--- src/rtl/gate_chk_pkg.sv ---
// Shared definitions for the gate truth-table checker.
//   - state_e : checker FSM states
//   - VEC_W   : width of the {a,b} input vector
//   - OUT_W   : width of the gate output bus c
//   - N_VEC   : number of vectors in a sweep (always 4)
//   - TMR_W   : width of the hold down-counter
//   - exp_out : expected c for a given {a,b} vector
package gate_chk_pkg;

  localparam int VEC_W = 2;
  localparam int OUT_W = 3;
  localparam int N_VEC = 4;
  localparam int TMR_W = 8;

  typedef enum logic [2:0] {
    ST_IDLE,
    ST_APPLY,
    ST_HOLD,
    ST_SAMPLE,
    ST_DONE
  } state_e;

  // c[0] = a & b, c[1] = a | b, c[2] = ~a, with v[1] driving a and v[0] driving b.
  function automatic logic [OUT_W-1:0] exp_out(input logic [VEC_W-1:0] v);
    return {~v[1], v[1] | v[0], v[1] & v[0]};
  endfunction

endpackage

--- src/rtl/gate_truth_table_checker_hold_timer.sv ---
// Loadable 8-bit down-counter that times how long each vector is held.
//   clk_i   : clock, rising edge
//   rst_i   : synchronous active-high reset (count -> 0)
//   load_i  : load value_i into the counter this cycle
//   value_i : load value
//   zero_o  : counter is at zero
// The count stops at zero rather than wrapping, so zero_o stays asserted
// until the next load.
module hold_timer
  import gate_chk_pkg::*;
(
  input  logic             clk_i,
  input  logic             rst_i,
  input  logic             load_i,
  input  logic [TMR_W-1:0] value_i,
  output logic             zero_o
);

  logic [TMR_W-1:0] cnt_q;
  logic [TMR_W-1:0] cnt_d;

  always_comb begin
    cnt_d = cnt_q;
    if (load_i) begin
      cnt_d = value_i;
    end else if (cnt_q != '0) begin
      cnt_d = cnt_q - 1'b1;
    end
  end

  always_ff @(posedge clk_i) begin
    if (rst_i) begin
      cnt_q <= '0;
    end else begin
      cnt_q <= cnt_d;
    end
  end

  assign zero_o = (cnt_q == '0);

endmodule

--- config.mk ---
export PLATFORM = ihp-sg13g2
export DESIGN_NAME = hold_timer
export DESIGN_NICKNAME = d
export VERILOG_FILES = /design/src/rtl/gate_chk_pkg.sv /design/src/rtl/gate_truth_table_checker_hold_timer.sv
export SDC_FILE = /design/constraint.sdc
export NUM_CORES = 1
export LEC_CHECK = 0
export BUFFER_PORTS_ARGS = -buffer_cell sg13g2_buf_2
export CAP_MARGIN = 15
export CORE_AREA = 18 18 81 84
export DETAILED_ROUTE_END_ITERATION = 12
export DIE_AREA = 0 0 99 102
export PLACE_DENSITY = 0.43
export SYNTH_ARGS = -nofsm -noshare
export SYNTH_HDL_FRONTEND = slang
export SYNTH_SLANG_ARGS = --single-unit
--- constraint.sdc ---
create_clock -name clk_i -period 1.2 [get_ports clk_i]
set_input_delay 0.12 -clock clk_i [delete_from_list [all_inputs] [get_ports clk_i]]
set_output_delay 0.12 -clock clk_i [all_outputs]
set_load 0.02 [all_outputs]
==> summary.txt, run 1 <==
Routing
  • Metal4 Routed Length: 10 µm
  • Metal3 Wirelength: 704 µm
  • Number of DRC markers in iteration 0: 21
  • Number of vias after detailed routing: 403
  • Total length of routed wires: 1600 µm
  • Wire length the detailed router placed on Metal2: 882 µm
  • Mean routed wirelength per cell: 21.0 µm
  • Avg Vias per Cell: 5.30
  • DR DRC count: 0
  • Final ANT Viol Nets: 0
  • Number of search-and-repair iterations in the first detailed-routing pass: 3

Worst setup path
  • Critical path required time: 1080 ps
  • Type of element capturing the critical path: output port
  • Category of the worst setup path launch point: flop
  • CP Data Arrival Time: 940 ps
  • Type of the worst setup path: reg2out
  • Register-to-Register Setup Slack: 200 ps
  • Biggest fanout along the worst timing path: 5

Floorplan
  • Floorplan die width: 99 µm
  • # IOs: 12
  • Die Y-Extent: 102 µm
  • Area inside the core boundary: 4010 µm²
  • Placement Rows: 17
  • Die Footprint: 10100 µm²
  • Effective utilization at floorplan: 20.2%
  • Tap cell count: 0

Logic synthesis
  • Most used flip-flop cell after synthesis: sg13g2_dfrbpq_1
  • Avg Synthesized Cell Area: 15.9 µm²
  • Post-synthesis cell count: 51
  • Mapped cell area: 811 µm²
  • Seq/Total Area, Yosys: 48.3%
  • Count of unique library cells instantiated by Yosys: 19
  • Count of yosys warnings during synthesis: 1
  • Synthesis-stage register bit count: 8

Clocking
  • Clock root buffer: sg13g2_buf_2
  • Count of buffers added by post-CTS timing repair for setup: 0
  • Clock transition at the registers of the reported paths: 50 ps
  • Clock buffers created by TritonCTS: 3
  • Number of hold-repair buffers added at the cts stage: 0
  • Count of cells resized by post-cts repair: 0
  • Clock tree from TritonCTS: built
  • H-Tree Level Count: 1
  • Worst-skew pair later-pin latency: 150 ps
  • Clock sinks: 8
  • Buffers from clock root to sink, at most: 2

Final layout
  • Net count reported at finish: 89
  • Fraction of final layout cells sized beyond drive strength 1: 21.1%
  • Top Registers: cnt_q: 8 flops
  • Register with the most flip-flops: cnt_q
  • Max FFs per register: 8
  • Signed area change from the synthesized netlist to the final layout: 26.4%
  • Inserted Diodes: 0

Timing
  • Final number of max-transition violations: 0
  • Pins over their fanout limit: 0
  • Worst max-slew margin expressed relative to the limit: 91.2%
  • Unrepaired setup endpoints after global routing: no
  • Number of endpoints with negative hold slack in the final report: 0
  • Tmin final: 1060 ps
  • Sum Neg Setup Slack: 0 ps
  • # setup viols final: 0
  • Worst Tran Pin Value: 222 ps
  • Final worst hold slack: 132 ps
  • Fmax: 942 MHz
  • Max Clock Skew: 0.722 ps
  • Fin crit share: 88.4%

Power and ir drop
  • PwrDens: 619 nW/µm²
  • Largest vdd supply drop: 2.87 mV
  • Leakage power figure: 185 nW

Run status
  • Outcome: finished clean

Place
  • Dpl hpwl: 1240 µm
  • Number of buffer cells added on primary ports: 11
  • Final estimated routing congestion in global placement: 0.474

Run
  • Max cap viols: 0

Worst hold path
  • Type of the tightest min-delay check: in2reg

Global routing
  • Number of global-route vias before repair: 455
  • Wire length of the first global-routing pass: 2730 µm
  • Overall fraction of global-route tracks in use: 2.66%
  • Initial antenna violation count: 0
  • Overflow after GRT: 0
  • Largest net degree at the start of global routing: 9
[Yosys cell counts (all sizes together) (3+ instances only)]
cell type,number,area (µm²)
xor2,3,43.5
o21ai,3,27.2
nand3,3,27.2
inv,3,16.3
nor2,9,65.3
a22oi,3,32.5
dfrbpq,8,392
nand3b,3,38.1
nand2,3,21.8
[metrics by stage]
stage	power (W)	cell area, µm²	cells	worst slack (ps)	utilization (%)
after floorplan	0.000485	862	58	344	-
after global placement	0.000521	976	71	203	24.3
after detailed placement	0.000522	976	71	182	24.3
after CTS	0.000634	1000	74	42.1	25.0
after global routing	0.000675	1030	76	26.0	25.6
final	0.000634	1030	76	139	25.6
[layout make-up]
cell class | instances | area, µm²
timing repair buffer | 16 | 143
inverter | 3 | 16.3
clock buffer | 3 | 27.2
multi-input combinational | 38 | 388
fill | 301 | 2980
sequential | 8 | 392
tie | 8 | 58.1
[cells in the final DEF (no fill, tap or decap), drive strengths merged]
cell type and count:
a21oi 2, a221oi 1, a22oi 3, buf 19
dfrbpq 8, inv 3, nand2 3, nand3 3
nand3b 3, nand4 1, nor2 9, nor2b 2
nor3 1, nor4 2, o21ai 3, tiehi 8
xnor2 2, xor2 3
[logic make-up (layout without fill, tap and decap cells)]
family | count (synthesis) | count (layout) | share of synthesized area (%)
xor gates and xnor gates | 5 | 5 | 8.95
AOI/OAI and AO/OA | 9 | 9 | 11.4
DFF | 8 | 8 | 48.3
and+or+nand+nor | 24 | 24 | 27.5
other | 1 | 8 | 0.895
buffers and inverters | 4 | 22 | 2.91
[routing by layer]
layer | track usage [%] | up-vias | part of all wire (%)
Metal1 | - | 226 | -
Metal5 | 0 | - | 0
Metal4 | 0 | 0 | 0.63
Metal3 | 4.09 | 4 | 44
Metal2 | 6.82 | 173 | 55
[path summary, 6_finish.rpt]
path	from	end	depth (start not counted)
worst min-delay path	value_i[5]	cnt_q[5]	3
worst max-delay path	cnt_q[3]	zero_o	5
worst min register to register	cnt_q[7]	cnt_q[6]	2
worst max register to register	cnt_q[3]	cnt_q[4]	6
[critical path, stage by stage (launching register included)]
cell and delay [ps]:
sg13g2_dfrbpq_1 210, sg13g2_nor4_2 220, sg13g2_nand3_1 130, sg13g2_buf_4 110
sg13g2_inv_1 30, sg13g2_buf_2 90
[report_power, final]
group	internal, W	switching [W]
Combinational	0.0000591	0.0000575
Sequential	0.000391	0.0000168
Clock	0.0000495	0.0000600
Note: power is estimated with default switching activity, not from simulation.
==> inputs of run 2 (changes only) <==
- PLACE_DENSITY: 0.43 -> default
==> run 2 against run 1 <==
Against the previous run: register-to-register slack better by 20 ps; critical path depth is the same; core utilization is 0.23 points higher; highest routed layer unchanged; sequential power hardly changed; final cell count up 2.6%; wire length decreased by 1.8%; clock skew up 2.2 ps; clock power about the same; combinational power is essentially flat; via count up 1.7%.
==> summary.txt, run 2 (synthesis gave the netlist of run 1 again) <==
Final layout
  • Register with the most flip-flops: cnt_q
  • Area occupied by multi-input gates: 388 µm² (unchanged)
  • Inserted Diodes: 0 (unchanged)
  • Fraction of final layout cells sized beyond drive strength 1: 20.5% (-0.54 points)
  • Final cell count without fillers: 78 (+2.6%)
  • Final Core Density: 25.8% (+0.23 points)
  • Most frequent cells in the layout: 15 x sg13g2_buf_2, 9 x sg13g2_nor2_1, 8 x sg13g2_dfrbpq_1, 8 x sg13g2_tiehi, 6 x sg13g2_buf_1
  • Top Registers: cnt_q: 8 flops
  • Signed area change from the synthesized netlist to the final layout: 27.5%
  • Number of fillers in the final layout: 293 (-2.7%)
  • Most common library cell in the layout ignoring fill and taps: sg13g2_buf_2
  • Net count reported at finish: 91 (+2.2%)
  • Max FFs per register: 8 (unchanged)
  • Sequential cell area: 392 µm² (unchanged)

Timing
  • Final number of max-transition violations: 0 (unchanged)
  • Tmin final: 1050 ps (-11.1 ps)
  • Pins over their fanout limit: 0 (unchanged)
  • Fmax: 952 MHz (+1.1%)
  • Worst max-slew margin expressed relative to the limit: 89.6% (-1.6 points)
  • Fin crit share: 87.5% (-0.93 points)
  • Unrepaired setup endpoints after global routing: no
  • Worst Tran Pin Value: 261 ps (+38.9 ps)
  • Sum Neg Setup Slack: 0 ps (unchanged)
  • Max Clock Skew: 2.93 ps (+2.21 ps)
  • # setup viols final: 0 (unchanged)
  • Number of endpoints with negative hold slack in the final report: 0 (unchanged)

Routing
  • Metal4 Routed Length: 13 µm (+30%)
  • Wire length the detailed router placed on Metal2: 768 µm (-13%)
  • Number of DRC markers in iteration 0: 36 (+71%)
  • Mean routed wirelength per cell: 20.1 µm (-4.3%)
  • Final ANT Viol Nets: 0 (unchanged)
  • Total length of routed wires: 1570 µm (-1.8%)
  • Number of search-and-repair iterations in the first detailed-routing pass: 2 (-1)
  • Avg Vias per Cell: 5.26 (-0.87%)
  • DR DRC count: 0 (unchanged)
  • Metal3 Wirelength: 787 µm (+12%)
  • Number of vias after detailed routing: 410 (+1.7%)

Worst setup path
  • CP Data Arrival Time: 930 ps (about the same)
  • Crit. path cell count: 5 (unchanged)
  • Cell type of the slowest stage on the worst timing path: sg13g2_dfrbpq_1
  • Biggest fanout along the worst timing path: 4 (-1)
  • Count of cells along the worst register-to-register path: 4 (-2)
  • Combined buffer and inverter count along the critical path: 3 (unchanged)
  • Delay contributed by the slowest stage of the critical path: 220 ps (about the same)
  • Register-to-Register Setup Slack: 220 ps (+20 ps)
  • Type of element capturing the critical path: output port
  • Ordered cell list for the critical path: nor4_2 -> nand3_1 -> buf_2 -> inv_1 -> buf_2
  • Largest delay share family, worst path: simple AND/OR/NAND/NOR gates
  • Type of the worst setup path: reg2out
  • Top cell by count, worst path: sg13g2_buf_2
  • Category of the worst setup path launch point: flop
  • Critical path required time: 1080 ps (about the same)

Place
  • Number of buffer cells added on primary ports: 11 (unchanged)
  • Placed Instances: 71 (unchanged)
  • Final estimated routing congestion in global placement: 0.467 (-1.4%)

Floorplan
  • Die Footprint: 10100 µm² (unchanged)
  • # IOs: 12 (unchanged)
  • Floorplan die width: 99 µm (unchanged)
  • Area inside the core boundary: 4010 µm² (unchanged)
  • Tap cell count: 0 (unchanged)
  • Placement Rows: 17 (unchanged)
  • Die Y-Extent: 102 µm (unchanged)
  • Effective utilization at floorplan: 20.2% (unchanged)

Run
  • Max cap viols: 0 (unchanged)

Power and ir drop
  • Leakage power figure: 187 nW (+0.90%)
  • PwrDens: 612 nW/µm² (-1.1%)
  • Largest vdd supply drop: 3.37 mV (+17%)

Clocking
  • Number of hold-repair buffers added at the cts stage: 0 (unchanged)
  • Count of buffers added by post-CTS timing repair for setup: 0 (unchanged)
  • H-Tree Level Count: 1 (unchanged)
  • Count of cells resized by post-cts repair: 0 (unchanged)
  • Clock transition at the registers of the reported paths: 50 ps (about the same)
  • Worst-skew pair later-pin latency: 150 ps (about the same)
  • Clock buffers created by TritonCTS: 3 (unchanged)
  • Clock sinks: 8 (unchanged)
  • Clock tree from TritonCTS: built
  • Clock root buffer: sg13g2_buf_2
  • Buffers from clock root to sink, at most: 2 (unchanged)

Global routing
  • Initial antenna violation count: 0 (unchanged)
  • Overall fraction of global-route tracks in use: 2.46% (-0.20 points)
  • Number of global-route vias before repair: 433 (-4.8%)
  • Overflow after GRT: 0 (unchanged)
  • Wire length of the first global-routing pass: 2560 µm (-6.0%)
  • Largest net degree at the start of global routing: 7 (-2)

Worst hold path
  • Number of cells on the worst hold path: 2 (-1)
  • Type of the tightest min-delay check: in2reg

Run status
  • Outcome: finished clean
run 2: final cells by class:
type / count / share of cell area (%)
Sequential cell: 8 / 37.9
Multi-Input combinational cell: 38 / 37.5
Timing Repair Buffer: 18 / 14.7
Tie cell: 8 / 5.61
Clock buffer: 3 / 2.63
Inverter: 3 / 1.58
run 2: through the flow:
step,instance area (µm²),total power [W],hold slack (ps),setup WS (ps)
final,1030,0.000633,110,150
after global routing,1030,0.000665,103,40.3
after CTS,1000,0.000624,113,54.6
after detailed placement,976,0.000520,276,212
after global placement,976,0.000517,274,250
after floorplan,862,0.000485,173,344
run 2: final timing paths:
check	start	to
setup / recovery	cnt_q[3]	zero_o
hold / removal	rst_i	cnt_q[1]
setup reg to reg	cnt_q[0]	cnt_q[5]
hold reg to reg	cnt_q[7]	cnt_q[6]
run 2: metal layers:
metal | vias up | part of all wire, % | GRT usage (%)
Metal2 | 175 | 49 | 5.17
Metal5 | - | 0 | 0
Metal3 | 4 | 50 | 4.68
Metal1 | 231 | - | -
Metal4 | 0 | 0.83 | 0
run 2: report_power, final:
group / internal (W) / switching [W] / total (W)
Combinational: 0.0000587 / 0.0000595 / 0.000118
Clock: 0.0000494 / 0.0000572 / 0.000107
Sequential: 0.000392 / 0.0000166 / 0.000408
==> inputs of run 3 (changes only) <==
--- a/config.mk
+++ b/config.mk
@@ -11,4 +11,6 @@
 export DETAILED_ROUTE_END_ITERATION = 12
 export DIE_AREA = 0 0 99 102
+export GPL_ROUTABILITY_DRIVEN = 0
+export GPL_TIMING_DRIVEN = 0
 export SYNTH_ARGS = -nofsm -noshare
 export SYNTH_HDL_FRONTEND = slang
==> constraint.sdc (replaced) <==
create_clock -name clk_i -period 1.2 [get_ports clk_i]
set_input_delay 0.18 -clock clk_i [delete_from_list [all_inputs] [get_ports clk_i]]
set_output_delay 0.18 -clock clk_i [all_outputs]
set_load 0.02 [all_outputs]
==> run 3 against run 2 <==
Against the previous run: clock skew fell by 1.6 ps; final cell count down 3.8%; critical path depth decreased by 1; sequential share of layout area grew 0.75 points; critical path type unchanged; largest cell class is now multi-input combinational cells; highest routed layer unchanged.
==> summary.txt, run 3 (synthesis gave the netlist of run 1 again) <==
Routing
  • Number of vias after detailed routing: 396 (-3.4%)
  • Mean routed wirelength per cell: 19.9 µm (-1.1%)
  • Metal3 Wirelength: 824 µm (+4.7%)
  • Final ANT Viol Nets: 0 (unchanged)
  • Number of search-and-repair iterations in the first detailed-routing pass: 4 (+2)
  • Top Layer Used: Metal4
  • Total length of routed wires: 1490 µm (-4.9%)
  • Metal4 Routed Length: 10 µm (-23%)
  • Avg Vias per Cell: 5.28 (+0.45%)
  • Number of DRC markers in iteration 0: 35 (-2.8%)
  • DR DRC count: 0 (unchanged)
  • Wire length the detailed router placed on Metal2: 657 µm (-14%)

Timing
  • Fin crit share: 88.2% (+0.69 points)
  • Tmin final: 1060 ps (+8.28 ps)
  • Worst max-slew margin expressed relative to the limit: 90.8% (+1.2 points)
  • Worst-case setup margin in the final layout: 142 ps (-8.28 ps)
  • Number of endpoints with negative hold slack in the final report: 0 (unchanged)
  • Sum Neg Setup Slack: 0 ps (unchanged)
  • Worst Tran Pin Value: 230 ps (-31.0 ps)
  • Fmax: 945 MHz (-0.78%)
  • Max Clock Skew: 1.36 ps (-1.57 ps)
  • Final number of max-transition violations: 0 (unchanged)
  • Pins over their fanout limit: 0 (unchanged)
  • Unrepaired setup endpoints after global routing: no
  • # setup viols final: 0 (unchanged)

Worst setup path
  • Category of the worst setup path launch point: flop
  • Largest delay share family, worst path: simple AND/OR/NAND/NOR gates
  • Type of element capturing the critical path: output port
  • Combined buffer and inverter count along the critical path: 2 (-1)
  • Delay contributed by the slowest stage of the critical path: 210 ps (about the same)
  • Critical path required time: 1020 ps (-60 ps)
  • Cell type of the slowest stage on the worst timing path: sg13g2_dfrbpq_1
  • Biggest fanout along the worst timing path: 4 (unchanged)
  • Ordered cell list for the critical path: nor4_2 -> nand3_1 -> inv_1 -> buf_2
  • CP Data Arrival Time: 880 ps (-50 ps)
  • Type of the worst setup path: reg2out

Floorplan
  • Die Footprint: 10100 µm² (unchanged)
  • Effective utilization at floorplan: 20.2% (unchanged)
  • Die Y-Extent: 102 µm (unchanged)
  • Floorplan die width: 99 µm (unchanged)
  • # IOs: 12 (unchanged)
  • Area inside the core boundary: 4010 µm² (unchanged)
  • Placement Rows: 17 (unchanged)
  • Tap cell count: 0 (unchanged)

Clocking
  • Clock buffers created by TritonCTS: 3 (unchanged)
  • Clock tree from TritonCTS: built
  • Number of hold-repair buffers added at the cts stage: 0 (unchanged)
  • Clock transition at the registers of the reported paths: 50 ps (about the same)
  • Worst-skew pair later-pin latency: 150 ps (about the same)
  • Buffers from clock root to sink, at most: 2 (unchanged)
  • Clock root buffer: sg13g2_buf_2
  • Clock sinks: 8 (unchanged)
  • H-Tree Level Count: 1 (unchanged)

Power and ir drop
  • Largest vdd supply drop: 3.71 mV (+9.9%)
  • PwrDens: 616 nW/µm² (+0.58%)
  • Leakage power figure: 188 nW (+0.90%)

Final layout
  • Fraction of final layout cells sized beyond drive strength 1: 21.3% (+0.82 points)
  • Sequential cell area: 392 µm² (unchanged)
  • Inserted Diodes: 0 (unchanged)
  • Top Registers: cnt_q: 8 flops
  • Signed area change from the synthesized netlist to the final layout: 25.1%
  • Most frequent cells in the layout: 14 x sg13g2_buf_2, 8 x sg13g2_nor2_1, 8 x sg13g2_dfrbpq_1, 8 x sg13g2_tiehi, 4 x sg13g2_buf_1
  • Register with the most flip-flops: cnt_q
  • Area occupied by multi-input gates: 392 µm² (+0.93%)
  • Net count reported at finish: 88 (-3.3%)
  • Number of fillers in the final layout: 286 (-2.4%)
  • Max FFs per register: 8 (unchanged)
  • Most common library cell in the layout ignoring fill and taps: sg13g2_buf_2

Global routing
  • Overall fraction of global-route tracks in use: 2.48% (+0.021 points)
  • Initial antenna violation count: 0 (unchanged)
  • Largest net degree at the start of global routing: 9 (+2)
  • Overflow after GRT: 0 (unchanged)
  • Number of global-route vias before repair: 452 (+4.4%)
  • Wire length of the first global-routing pass: 2640 µm (+2.8%)

Run
  • Max cap viols: 0 (unchanged)

Worst hold path
  • Type of the tightest min-delay check: in2reg

Run status
  • Outcome: finished clean

Place
  • Dpl hpwl: 1220 µm
  • Placement Setup Slack: 153 ps (-58.8 ps)
  • Number of buffer cells added on primary ports: 11 (unchanged)
[run 3: cell types whose count changed in the layout (fill, tap and decap cells not counted)]
cell           delta
sg13g2_nor2_1     -1
sg13g2_nor2_2     +1
sg13g2_buf_1      -2
sg13g2_buf_2      -1
[run 3: final cells by class]
cell class / count / area share [%]
multi-input combinational: 38 / 38.6
buffer: 1 / 0.716
sequential: 8 / 38.6
clock buffer: 3 / 2.68
inverter: 3 / 1.61
timing repair buffer: 14 / 12.0
tie: 8 / 5.72
[run 3: tightest hold or removal path, delay by kind of cell]
family | cells | cell delay, ps
AO/OA/AOI/OAI | 1 | 40
AND/OR/NAND/NOR | 1 | 40
buffers and inverters | 1 | 60
[run 3: final timing paths]
path	start	endpoint	slack, ps	depth (start not counted)
worst max-delay path	cnt_q[3]	zero_o	140	4
worst min-delay path	value_i[5]	cnt_q[5]	190	3
worst max register to register	cnt_q[3]	cnt_q[0]	220	5
worst min register to register	cnt_q[7]	cnt_q[6]	330	2
[run 3: where the power goes]
group,total (W),internal [W],switching [W]
clock,0.000106,0.0000494,0.0000560
sequential,0.000409,0.000392,0.0000168
combinational,0.000110,0.0000539,0.0000565
total,0.000625,0.000495,0.000129
[run 3: layer usage]
| layer | vias to the layer above | global-route usage [%] |
|---|---|---|
| Metal4 | 0 | 0 |
| Metal2 | 171 | 4.84 |
| Metal3 | 2 | 5.02 |
| Metal1 | 223 | - |
| Metal5 | - | 0 |
[run 3: metrics by stage]
step	total power (W)	utilization (%)	cells	instance area (µm²)	hold slack [ps]
3_3_place_gp	0.000515	24.0	69	962	304
3_5_place_dp	0.000520	24.3	71	976	314
2_1_floorplan	0.000485	-	58	862	233
4_1_cts	0.000629	25.2	75	1010	186
6_report	0.000625	25.3	75	1010	193
5_1_grt	0.000665	25.3	75	1010	199
[run 3: what timing repair did]
action / 4_1_cts / 5_1_grt
setup buffers: 1 / 0
gates resized for setup: 0 / 1
endpoints found under the setup margin: 1 / 1
pin swaps: 1 / 1
